**config.mk**
```make
export PLATFORM = ihp-sg13g2
export DESIGN_NAME = oam_dma
export DESIGN_NICKNAME = d
export VERILOG_FILES = /design/src/rtl/oam_dma.sv
export SDC_FILE = /design/constraint.sdc
export NUM_CORES = 1
export LEC_CHECK = 0
export BUFFER_PORTS_ARGS = -buffer_cell sg13g2_buf_2
export CAP_MARGIN = 20
export CORE_MARGIN = 20
export CORE_UTILIZATION = 48
export DETAILED_ROUTE_END_ITERATION = 12
export GPL_ROUTABILITY_DRIVEN = 0
export PLACE_DENSITY = 0.8
export SLEW_MARGIN = 20
export SYNTH_ARGS = -nofsm -noshare
export SYNTH_HDL_FRONTEND = slang
export SYNTH_SLANG_ARGS = --single-unit
```
**constraint.sdc**
```tcl
create_clock -name clk -period 1.29 [get_ports clk]
set_input_delay 0.0645 -clock clk [delete_from_list [all_inputs] [get_ports clk]]
set_output_delay 0.0645 -clock clk [all_outputs]
set_load 0.03 [all_outputs]
```
**src/rtl/oam_dma.sv**
```systemverilog
// Sprite DMA engine: copies one 256-byte CPU page into PPU OAMDATA with
// 2A03-compatible halt/align/read/write cycle timing (513 or 514 CPU cycles).
module oam_dma #(
   parameter logic [15:0] DMA_REG_ADDR = 16'h4014,
   parameter logic [2:0]  OAMDATA_ADDR = 3'd4
) (
   input  logic        clk,
   input  logic        rst,
   input  logic        cpu_ce,
   input  logic [15:0] cpu_addr_i,
   input  logic [7:0]  cpu_data_i,
   input  logic        cpu_we,
   output logic        cpu_rdy,
   output logic        dma_active,
   output logic [15:0] mem_addr,
   output logic        mem_rd,
   input  logic [7:0]  mem_data_i,
   output logic        ppu_cs,
   output logic        ppu_rw,
   output logic [2:0]  ppu_addr,
   output logic [7:0]  ppu_data,
   output logic [2:0]  state_dbg
);

   typedef enum logic [2:0] {
      IDLE  = 3'd0,
      HALT  = 3'd1,
      ALIGN = 3'd2,
      READ  = 3'd3,
      WRITE = 3'd4
   } state_t;

   state_t     state;
   logic [7:0] page;
   logic [7:0] idx;
   logic [7:0] buf_q;
   logic       par;

   always_ff @(posedge clk or negedge rst) begin
      if (!rst) begin
         state   <= IDLE;
         page    <= 8'h00;
         idx     <= 8'h00;
         buf_q   <= 8'h00;
         par     <= 1'b0;
         cpu_rdy <= 1'b1;
      end else begin
         if (cpu_ce)
            par <= ~par;
         case (state)
            // The trigger is taken on any clk, not only on cpu_ce edges.
            IDLE: begin
               if (cpu_we && (cpu_addr_i == DMA_REG_ADDR)) begin
                  page    <= cpu_data_i;
                  idx     <= 8'h00;
                  state   <= HALT;
                  cpu_rdy <= 1'b0;
               end
            end
            HALT: begin
               if (cpu_ce)
                  state <= par ? READ : ALIGN;
            end
            ALIGN: begin
               if (cpu_ce)
                  state <= READ;
            end
            READ: begin
               if (cpu_ce) begin
                  buf_q <= mem_data_i;
                  state <= WRITE;
               end
            end
            WRITE: begin
               if (cpu_ce) begin
                  if (idx == 8'hFF) begin
                     state   <= IDLE;
                     cpu_rdy <= 1'b1;
                     idx     <= 8'h00;
                  end else begin
                     idx   <= idx + 8'd1;
                     state <= READ;
                  end
               end
            end
            default: state <= IDLE;
         endcase
      end
   end

   // Bus outputs decode straight from the registered state so reset clears them at once.
   assign mem_rd     = (state == READ);
   assign ppu_cs     = (state == WRITE);
   assign ppu_rw     = ~(state == WRITE);
   assign ppu_data   = buf_q;
   assign ppu_addr   = OAMDATA_ADDR;
   assign mem_addr   = {page, idx};
   assign dma_active = (state != IDLE);
   assign state_dbg  = state;

endmodule

```
# Word level (Yosys, flattened, before mapping)
# Index checks and enable logic that the tools add are counted.
dict set report totals {
  word_cells 46
  inputBits 36
  ff_bits 29
  output_inout_bits 35
}
dict set report op_classes {
  addsub 1
  n_eq_ne 12
  mux 16
  reduce_logical 9
  bitwise_logic 2
}
# op count
set op_table {}
lappend op_table {{two-way mux 8 bit} 3}
lappend op_table {{equality test 16 x 15 -> 1 bit (second input constant)} 1}
lappend op_table {{one-hot mux 8 bit (2 select lines)} 1}
lappend op_table {{two-way mux 3 bit} 5}
lappend op_table {{one-hot mux 3 bit (5 select lines)} 1}
lappend op_table {{inequality test 2 bit (second input constant)} 5}
lappend op_table {{adder 8 x 1 -> 8 bit (second input constant)} 1}
lappend op_table {{equality test 8 bit (second input constant)} 1}
lappend op_table {{equality test 3 x 2 -> 1 bit (second input constant)} 2}
lappend op_table {{AND reduction 5 bit} 1}
lappend op_table {{two-way mux 1 bit} 4}
lappend op_table {{AND reduction 2 bit} 2}
lappend op_table {{AND reduction 4 bit} 1}
lappend op_table {{equality test 3 x 1 -> 1 bit (second input constant)} 1}
lappend op_table {{equality test 3 bit (second input constant)} 1}
lappend op_table {{logical NOT 3 bit} 1}
lappend op_table {{AND reduction 3 bit} 1}
lappend op_table {{nonzero test 3 bit} 1}
lappend op_table {{two-way mux 2 bit} 1}
lappend op_table {{inequality test 2 x 1 -> 1 bit (second input constant)} 1}
lappend op_table {{NOT 1 bit} 2}
lappend op_table {{one-hot mux 1 bit (2 select lines)} 1}
lappend op_table {{nonzero test 2 bit} 1}
lappend op_table {{logical AND 1 bit} 1}

# Longest topological paths before layout
# Gate-level depths: netlist of run 1.
dict set report depth {
  word_depth 4
  depth_mapped 6
  ltp_nobuf 6
}

# Least setup slack after synthesis of run 1
# OpenSTA, ideal clock, no wires.
dict set report synth_path {
  path_kind {register to register}
  startpoint {reg state[1] (netlist: state_dbg[1])}
  endpoint {reg idx[2]}
  arrival_ns 1.117
  setup_ns 0.128
  path_buffers 0
  synth_period_minus_slack_ns 1.245
  stages_incl_launch_ff 7
  slack_ns 0.045
  t_required_ns 1.162
  path_cell_list {dfrbpq_1 > nor2_1 > nand2_2 > inv_2 > a22oi_1 > o21ai_1 > o21ai_1}
}
dict set report synth_between {
  elab_chain_len 3
  word_cells_on_any_way 7
  cone_classes {eq/ne: 3; mux: 1; reduce/logical: 3}
}
# element line_no
set synth_rtl {}
lappend synth_rtl {{start: declaration} 33} ;# state_t state;
lappend synth_rtl {{start signal: assignment} 62} ;# state <= par ? READ : ALIGN;
lappend synth_rtl {{equality test 3 bit *} -}
lappend synth_rtl {{named net ppu_cs} 18} ;# output logic ppu_cs,
lappend synth_rtl {{inequality test 2 bit (no line) or nonzero test 2 bit (tied branches)} -}
lappend synth_rtl {{AND reduction 3 bit (no line)} -}
lappend synth_rtl {{end signal: assignment} 81} ;# idx <= idx + 8'd1;
lappend synth_rtl {{end: declaration} 35} ;# logic [7:0] idx;
# Mark *: on every way through the listed nets, which the timed path passes. The rest lies on a longest branch.
# A chain may end at the register's enable or synchronous reset.

# Worst setup path in the final report of run 1
dict set report layout_path {
  startpoint {reg idx[2]}
  endpoint {reg cpu_rdy}
}
dict set report layout_between {
  elab_chain_len 3
}
# element line_no
set layout_rtl {}
lappend layout_rtl {{equality test 8 bit} 76} ;# if (idx == 8'hFF) begin
lappend layout_rtl {{inequality test 2 x 1 -> 1 bit (no line)} -}
lappend layout_rtl {{AND reduction 4 bit (no line)} -}
lappend layout_rtl {{end signal: assignment} 46} ;# cpu_rdy <= 1'b1;
lappend layout_rtl {{end signal: assignment} 57} ;# cpu_rdy <= 1'b0;
lappend layout_rtl {{end signal: assignment} 78} ;# cpu_rdy <= 1'b1;
lappend layout_rtl {{end: declaration} 13} ;# output logic cpu_rdy,
# No other way between the ends.

==> run_results.csv, run 1 <==
group,metric,value,unit
status,status,"finished, final reports clean",
setup_path,critPathKind,"reg -> reg",
sta,min_period,1.18,ns
placement,dp_slack,0.131,ns
min_path,hold_class,"in -> reg",
detailed_routing,vias,1285,
floorplan,die_h,113,um
cts,clock_latency,0.21,ns
power_and_ir_drop,power_per_cell_area,915,mW/mm^2
final_layout,drive_above_1_share,0.370,
detailed_routing,ant_nets,0,
sta,rsz0062_at_grt,"no",
cts,htree_levels,3,
global_routing,grt_overflow,0,
logic_synthesis,synth_area,0.00254,sq mm
floorplan,design.die.area,0.0127,sq mm
floorplan,coreArea,0.00493,sq mm
setup_path,slowest_delay,0.24,ns
logic_synthesis,synth-main-ff-cell,"dfrbpq_1",
setup_path,critPathRequiredTime,1.39,ns
sta,final_max_slew_viol_count,0,
logic_synthesis,synth_area_leader_cell,"dfrbpq_1",
flow_run,cap_viol_max_count,0,
setup_path,path_cells,"and4_1 -> nand4_1 -> o21ai_1 -> nand2b_1 -> a21o_1",
setup_path,end_kind,"register",
sta,fanout_violations,0,
cts,cts_tree,"built",
floorplan,die_w,113,um
logic_synthesis,yosysWarnings,1,
floorplan,num_io_pins,71,
cts,path_clk_slew,0.04,ns
final_layout,fillers,248,
sta,finalSetupViolCount,0,
logic_synthesis,synthTopCellsByArea,"dfrbpq_1 (56%), mux2_1 (11%), nand3_1 (3.2%)",
logic_synthesis,ys_ff_latch,29,
detailed_routing,post_drt_wl_per_cell,27.2,um
detailed_routing,vias_per_cell,5.87,
global_routing,groute.usage.overall,0.0689,
final_layout,antenna_cells,0,
cts,cts_setup_buffers,0,
floorplan,rows,18,
placement,post-dp-hpwl,4980,um
placement,portBuffers,67,
setup_path,critPathTopFamily,"simple AND/OR/NAND/NOR gates",
detailed_routing,drtIter0Drc,96,
detailed_routing,finalWirelength,5960,um
global_routing,grt_pass1_vias,1311,
sta,relSlewSlack,0.867,
logic_synthesis,ys_types,32,
final_layout,final_cells,219,
logic_synthesis,ys_seq_area_frac,0.559,
setup_path,slowest_stage,"dfrbpq_1",
setup_path,arrival,1.28,ns
floorplan,initial_utilization,0.516,
global_routing,antenna_found_initial,0,
cts,ctsResizeCount,0,
floorplan,tap_cells,0,
setup_path,cp_num_buf_inv,0,
setup_path,crit_fanout,6,
logic_synthesis,synthTopCellsByCount,"dfrbpq_1 (29), mux2_1 (16), nand3_1 (9), o21ai_1 (9), nand2_1 (8)",
logic_synthesis,synth_top_area_share,0.559,
power_and_ir_drop,ir_drop,0.00725,V
cts,cts_root_buffer,"buf_4",
logic_synthesis,synth.most_common_cell,"dfrbpq_1",
sta,fin_setup_tns,0,ns
setup_path,cp-start-kind,"register",
sta,skew,0.00541,ns
logic_synthesis,syn_avg_cell_area,19.3,sq um
detailed_routing,drc,0,
sta,timing.fmax,846,MHz
logic_synthesis,synth_cells,132,
sta,final_hold_viol_count,0,
power_and_ir_drop,p_leak,0.119,uW
final_layout,layout.nets,254,
cts,cts_max_path_buffers,2,
sta,postLayoutSetupSlackWorst,0.108,ns
placement,place_inst,207,
cts,cts_hold_buf,0,
global_routing,grt_max_degree,9,
cts,cts_sinks,29,
sta,fin_crit_sh,0.917,
cts,cts_buffers,9,
detailed_routing,dr.pass1.iters,4,
sta,worstMarginPinSlew,0.332,ns
final_layout,syn2layout_area_growth,31.6,%
global_routing,grt_pass1_wl,9100,um
[report_power, final]
group          internal [uW]  switching (uW)
registers               1560             119
logic                    350             559
clock network            261             214
[cells by family (layout without fill, tap and decap cells)]
group | count (synthesis) | in the layout | synth area share
xor+xnor | 3 | 3 | 0.0171
buf+inv | 12 | 98 | 0.0357
mux | 16 | 16 | 0.114
other cells | 2 | 3 | 0.00571
simple gates | 49 | 49 | 0.185
flops | 29 | 29 | 0.559
compound gates | 21 | 21 | 0.0834
[final cells by class]
class | instances | area [sq um] | area share
clock buffer | 9 | 131 | 0.0390
clock inverter | 3 | 16.3 | 0.00488
inverter | 5 | 29.0 | 0.00867
multi-input combinational | 89 | 1020 | 0.304
sequential | 29 | 1420 | 0.424
tie | 3 | 21.8 | 0.00650
timing repair buffer | 81 | 711 | 0.212
[state kept, by name, summed over array words and instances, names as in the netlist]
register,count
cpu_rdy,1
par,1
idx,8
ppu_data,8
state_dbg,3
page,8
[path summary, 6_finish.rpt]
| check | start | endpoint | slack, ns | depth (start not counted) |
|---|---|---|---|---|
| max | idx[2]$_DFFE_PN0P_ | cpu_rdy$_DFFE_PN1P_ | 0.11 | 5 |
| min reg2reg | par$_DFFE_PN0P_ | par$_DFFE_PN0P_ | 0.28 | 1 |
| max reg2reg | idx[2]$_DFFE_PN0P_ | cpu_rdy$_DFFE_PN1P_ | 0.11 | 5 |
| min in group asynchronous | rst | page[3]$_DFFE_PN0P_ | 0.07 | 1 |
| max in group asynchronous | rst | cpu_rdy$_DFFE_PN1P_ | 0.82 | 3 |
| min | mem_data_i[4] | ppu_data[4]$_DFFE_PN0P_ | 0.04 | 2 |
[through the flow]
| stage | util | total power, uW | cell area [sq um] | hold WS (ns) |
|---|---|---|---|---|
| 6_report | 0.679 | 3060 | 3350 | 0.0440 |
| 5_1_grt | 0.679 | 3200 | 3350 | 0.0231 |
| 4_1_cts | 0.679 | 3080 | 3350 | 0.0353 |
| 3_5_place_dp | 0.649 | 2600 | 3200 | 0.256 |
| 3_3_place_gp | 0.649 | 2570 | 3200 | 0.255 |
| 2_1_floorplan | - | 2220 | 2550 | 0.162 |
[layout by cell type, fill, tap and decap left out]
cell type  netlist  final
buf_2            2     68
dfrbpq_1        29     29
mux2_1          16     16
buf_1            4     13
nand3_1          9      9
o21ai_1          9      9
buf_4            1      9
nand2_1          8      8
inv_1            4      7
nor2_1           7      7
and2_1           5      5
a21oi_1          5      5
nor3_1           4      4
or4_1            3      3
a22oi_1          3      3
nand4_1          3      3
a21o_1           3      3
xor2_1           2      2
nand2b_1         2      2
tielo            1      2
nand2_2          1      1
inv_2            1      1
or3_1            1      1
nor2b_1          1      1
nor4_1           1      1
nor4_2           1      1
and4_1           1      1
a221oi_1         1      1
nor3_2           1      1
or2_1            1      1
xnor2_1          1      1
tiehi            1      1
[layer usage]
layer   vias to the layer above  routed length [um]  global-route usage  part of all wire
Metal1                      667                   -                   -                 -
Metal2                      575                2970               0.178              0.50
Metal3                       43                2810               0.107              0.47
Metal4                        0                 182                   0             0.031
Metal5                        -                   0                   0                 0
No activity file was read; power rests on OpenSTA's default activity.
==> inputs of run 2 (changes only) <==
==> constraint.sdc (replaced) <==
create_clock -name clk -period 1.2 [get_ports clk]
set_input_delay 0.06 -clock clk [delete_from_list [all_inputs] [get_ports clk]]
set_output_delay 0.06 -clock clk [all_outputs]
set_load 0.03 [all_outputs]
==> run 2 against run 1 <==
Effect of this change: power rose by 8.8%; critical endpoint is now idx[3]$_DFFE_PN0P_; hold slack got worse by 0.015 ns; critical path type unchanged; global-route usage rose by 0.14 points; cell area rose by 1.8%.
==> run_results.csv, run 2 (synthesis gave the netlist of run 1 again) <==
group,metric,value,unit
sta,final_max_slew_viol_count,0,
min_path,min_from,"mem_data_i[2]",
sta,relSlewSlack,0.888,
global_routing,use_metal3,0.107,
setup_path,critPathTopFamily,"buffers and inverters",
setup_path,rr_worst_depth,8,
placement,dpl_cell_area,0.00323,sq mm
sta,fanout_violations,0,
floorplan,die_w,113,um
detailed_routing,vias,1290,
detailed_routing,finalWirelength,6280,um
final_layout,syn2layout_area_growth,34.0,%
cts,htree_levels,3,
power_and_ir_drop,power_per_cell_area,977,mW/mm^2
placement,post-dp-hpwl,5010,um
global_routing,grt_overflow,0,
setup_path,critPathKind,"reg -> reg",
global_routing,grt_util_metal4,0,
min_path,min_to,"ppu_data[2]$_DFFE_PN0P_",
detailed_routing,drtIter0Drc,107,
sta,final_hold_viol_count,0,
cts,cts_buffers,9,
detailed_routing,drc,0,
global_routing,grt_pass1_vias,1313,
detailed_routing,ant_nets,0,
cts,cts_hold_buf,0,
floorplan,die_h,113,um
setup_path,ff2ff_setup_slack,0.06,ns
floorplan,rows,18,
global_routing,use_metal2,0.184,
setup_path,critPathRequiredTime,1.29,ns
floorplan,initial_utilization,0.516,
sta,fin_setup_tns,0,ns
final_layout,layout_common_cells,"buf_2 (71), dfrbpq_1 (29), mux2_1 (16), buf_1 (16)",
sta,finalSetupViolCount,0,
setup_path,slowest_stage,"a22oi_1",
setup_path,timing.rr.start,"state_dbg[2]$_DFFE_PN0P_",
flow_run,cap_viol_max_count,0,
placement,portBuffers,67,
cts,clock_latency,0.22,ns
setup_path,crit_top_cell,"buf_1",
setup_path,end_kind,"register",
final_layout,final_common_cell,"buf_2",
global_routing,antenna_found_initial,0,
global_routing,groute.usage.overall,0.0703,
min_path,hold_depth,2,
sta,worstMarginPinSlew,0.281,ns
placement,dp_slack,0.0505,ns
sta,timing.fmax,875,MHz
power_and_ir_drop,ir_drop,0.00550,V
global_routing,grt_pass1_wl,9060,um
sta,fin_crit_sh,0.953,
setup_path,slowest_delay,0.23,ns
detailed_routing,dr.pass1.iters,4,
final_layout,fin_area,0.00341,sq mm
floorplan,coreArea,0.00493,sq mm
cts,cts_max_path_buffers,2,
final_layout,layout.nets,260,
setup_path,crit_start,"state_dbg[2]$_DFFE_PN0P_",
setup_path,crit_fanout,7,
final_layout,antenna_cells,0,
cts,cts_root_buffer,"buf_4",
status,status,"finished, final reports clean",
floorplan,design.die.area,0.0127,sq mm
setup_path,r2r_end,"idx[3]$_DFFE_PN0P_",
cts,cts_tree,"built",
floorplan,tap_cells,0,
setup_path,arrival,1.24,ns
power_and_ir_drop,p_leak,0.113,uW
final_layout,drive_above_1_share,0.387,
cts,cts_sinks,29,
min_path,hold_class,"in -> reg",
setup_path,cp_num_buf_inv,4,
global_routing,busiest_layer,"Metal2",
setup_path,path_cells,"buf_1 -> buf_2 -> nand2_2 -> inv_4 -> a22oi_1 -> buf_1 -> nand2_1 -> o21ai_1",
sta,min_period,1.14,ns
detailed_routing,vias_per_cell,5.73,
sta,skew,0.00499,ns
floorplan,num_io_pins,71,
global_routing,grt_max_degree,9,
detailed_routing,post_drt_wl_per_cell,27.9,um
sta,postLayoutSetupSlackWorst,0.0569,ns
setup_path,cp-start-kind,"register",
cts,path_clk_slew,0.04,ns
run 2: changes by cell type in the layout (fill, tap and decap cells not counted), sizes merged:
cell  delta
buf      +6
run 2: worst max path at each step:
stage                                     endpoint  cells after the start
after floorplan           state_dbg[0]$_DFFE_PN0P_                      6
after global placement          idx[2]$_DFFE_PN0P_                      7
after detailed placement        idx[2]$_DFFE_PN0P_                      7
after CTS                                   ppu_rw                      5
after global routing      state_dbg[0]$_DFFE_PN0P_                      7
final                           idx[3]$_DFFE_PN0P_                      8
run 2: worst register-to-register path, delay by kind of cell, from the launching register on:
| kind | cells | stage delay [ns] |
|---|---|---|
| AO/OA/AOI/OAI | 2 | 0.27 |
| flip-flops | 1 | 0.19 |
| AND/OR/NAND/NOR | 2 | 0.11 |
| buffers and inverters | 4 | 0.44 |
run 2: layout make-up:
class                           instances  area [sq um]
Sequential cell                        29          1420
Timing Repair Buffer                   87           760
Fill cell                             261          1520
Clock buffer                            9           131
Clock inverter                          3          16.3
Multi-Input combinational cell         89          1030
Inverter                                5          32.7
Tie cell                                3          21.8
run 2: per-stage QoR:
stage	hold WS, ns	std cells	power [uW]	util
after floorplan	0.157	133	2390	-
after global placement	0.253	210	2780	0.655
after detailed placement	0.256	210	2820	0.655
after CTS	0.0231	222	3340	0.685
after global routing	0.00509	225	3480	0.691
final	0.0289	225	3330	0.691
run 2: per-layer routing:
metal / up-vias / wire (um)
Metal5: - / 0
Metal4: 0 / 118
Metal1: 670 / -
Metal3: 24 / 2910
Metal2: 596 / 3250
run 2: report_power, final:
group	total (uW)	internal [uW]	switching, uW
clock network	523	281	242
logic	1020	397	624
registers	1790	1670	112
run 2: timing repair:
item	CTS	global route
pin swaps	0	4
setup buffers	0	3
gates resized for setup	1	3
setup endpoints to repair	1	12
endpoints found under the hold margin	0	0
==> inputs of run 3 (changes only) <==
--- a/config.mk
+++ b/config.mk
@@ -11,6 +11,7 @@
 export CORE_UTILIZATION = 48
 export DETAILED_ROUTE_END_ITERATION = 12
 export GPL_ROUTABILITY_DRIVEN = 0
+export GPL_TIMING_DRIVEN = 0
 export PLACE_DENSITY = 0.8
 export SLEW_MARGIN = 20
 export SYNTH_ARGS = -nofsm -noshare
==> run 3 against run 2 <==
Effect of this change: sequential cell count unchanged; hold slack improved by 0.0053 ns; maximum frequency decreased by 4.6%; count of clock-buffer cells in the layout unchanged; critical path type unchanged; largest cell class unchanged.
==> run_results.csv, run 3 (synthesis gave the netlist of run 1 again) <==
group,metric,value,unit
status,status,"finished, final reports clean",
cts,cts_hold_buf,0,
final_layout,drive_above_1_share,0.393,
global_routing,grt_util_metal4,0,
final_layout,fillers,223,
floorplan,rows,18,
global_routing,grt_pass1_wl,9310,um
power_and_ir_drop,finalPower,3450,uW
global_routing,grt_overflow,0,
power_and_ir_drop,p_clk_frac,0.147,
sta,final_hold_viol_count,0,
detailed_routing,vias_per_cell,5.64,
power_and_ir_drop,netSwitchingFraction,0.286,
final_layout,final_common_cell,"buf_2",
cts,cts_buffers,9,
final_layout,seqCellArea,0.00143,sq mm
global_routing,antenna_found_initial,0,
power_and_ir_drop,power_per_cell_area,964,mW/mm^2
placement,dpl_cell_area,0.00323,sq mm
setup_path,arrival,1.30,ns
setup_path,critPathKind,"reg -> reg",
cts,cts_max_path_buffers,2,
detailed_routing,dr.pass1.iters,4,
setup_path,critPathRequiredTime,1.30,ns
power_and_ir_drop,ir_drop,0.00968,V
power_and_ir_drop,p_leak,0.110,uW
floorplan,coreArea,0.00493,sq mm
setup_path,crit_fanout,6,
sta,fanout_violations,0,
floorplan,design.die.area,0.0127,sq mm
placement,portBuffers,67,
detailed_routing,vias,1348,
global_routing,grt_pass1_vias,1384,
sta,rsz0062_at_grt,"yes",
floorplan,die_w,113,um
cts,htree_levels,3,
min_path,hold_depth,2,
floorplan,initial_utilization,0.516,
sta,min_period,1.20,ns
cts,clock_latency,0.21,ns
sta,fin_crit_sh,0.998,
final_layout,syn2layout_area_growth,40.5,%
sta,skew,0.00376,ns
cts,cts_root_buffer,"buf_4",
floorplan,num_io_pins,71,
final_layout,multiInputGateArea,0.00103,sq mm
setup_path,end_kind,"register",
placement,dp_slack,-0.219,ns
sta,finalSetupViolCount,0,
min_path,hold_class,"in -> reg",
detailed_routing,drtIter0Drc,62,
cts,cts_sinks,29,
detailed_routing,post_drt_wl_per_cell,26.9,um
setup_path,rr_worst_depth,7,
detailed_routing,ant_nets,0,
sta,final_max_slew_viol_count,0,
cts,cts_tree,"built",
sta,relSlewSlack,0.862,
sta,postLayoutSetupSlackWorst,0.00211,ns
global_routing,grt_max_degree,9,
flow_run,cap_viol_max_count,0,
global_routing,use_metal3,0.109,
sta,worstMarginPinSlew,0.347,ns
floorplan,tap_cells,0,
sta,fin_setup_tns,0,ns
global_routing,use_metal2,0.182,
detailed_routing,drc,0,
power_and_ir_drop,comb_power_share,0.321,
global_routing,groute.usage.overall,0.0704,
power_and_ir_drop,pwr-share-seq,0.532,
final_layout,fin_area,0.00357,sq mm
power_and_ir_drop,p_int,2460,uW
power_and_ir_drop,switchingPower,986,uW
placement,post-dp-hpwl,4970,um
setup_path,cp-start-kind,"register",
cts,path_clk_slew,0.04,ns
final_layout,antenna_cells,0,
sta,timing.fmax,835,MHz
detailed_routing,finalWirelength,6440,um
final_layout,layout.nets,274,
global_routing,busiest_layer,"Metal2",
final_layout,layout_common_cells,"buf_2 (70), buf_1 (27), dfrbpq_1 (25)",
floorplan,die_h,113,um
run 3: changes by cell type in the layout (fill, tap and decap cells not counted), moves of 3 or more:
cell and delta:
buf_1 +11, dfrbpq_1 -4, dfrbpq_2 +4, buf_8 +3
run 3: timing repair:
action                     4_1_cts  5_1_grt
pin swaps                        5        9
gates resized for setup          5       11
setup endpoints to repair       16       16
setup buffers                    7       12
run 3: area by class of cell:
type | instances | share of cell area
tie | 3 | 0.00609
clock inverter | 3 | 0.00457
clock buffer | 9 | 0.0365
buffer | 6 | 0.0147
sequential | 29 | 0.399
multi-input combinational | 89 | 0.288
inverter | 5 | 0.00914
timing repair buffer | 95 | 0.242
run 3: worst max-delay path: stages (launching register included):
cell and delay (ns):
dfrbpq_2 0.20, buf_8 0.08, or3_2 0.17, nor4_2 0.15
buf_2 0.12, a22oi_1 0.13, buf_1 0.13, a21o_1 0.11
run 3: final timing paths:
kind	from	slack (ns)	end
worst min-delay path	mem_data_i[0]	0.03	ppu_data[0]$_DFFE_PN0P_
worst max-delay path	state_dbg[1]$_DFFE_PN0P_	0.002	idx[5]$_DFFE_PN0P_
max in group asynchronous	rst	0.68	page[2]$_DFFE_PN0P_
worst min register to register	par$_DFFE_PN0P_	0.28	par$_DFFE_PN0P_
worst max register to register	state_dbg[1]$_DFFE_PN0P_	0.002	idx[5]$_DFFE_PN0P_
min in group asynchronous	rst	0.23	ppu_data[5]$_DFFE_PN0P_
run 3: routing by layer:
| metal | wire length, um | part of all wire | vias to the layer above |
|---|---|---|---|
| Metal1 | - | - | 704 |
| Metal2 | 3370 | 0.52 | 601 |
| Metal3 | 2830 | 0.44 | 43 |
| Metal4 | 228 | 0.035 | 0 |
| Metal5 | 0 | 0 | - |
run 3: stage by stage:
step	hold slack, ns	instances	util
CTS	0.0276	228	0.699
floorplan	0.157	133	-
global placement	0.252	200	0.642
detailed placement	0.252	209	0.655
global route	0.0208	239	0.725
finish	0.0342	239	0.725
run 3: power by group through the flow:
stage / clock, uW / sequential (uW) / combinational [uW]
global placement: 0 / 1840 / 885
finish: 505 / 1830 / 1110
floorplan: 0 / 2060 / 336
CTS: 514 / 1820 / 981
detailed placement: 0 / 1830 / 951
global route: 560 / 1860 / 1180
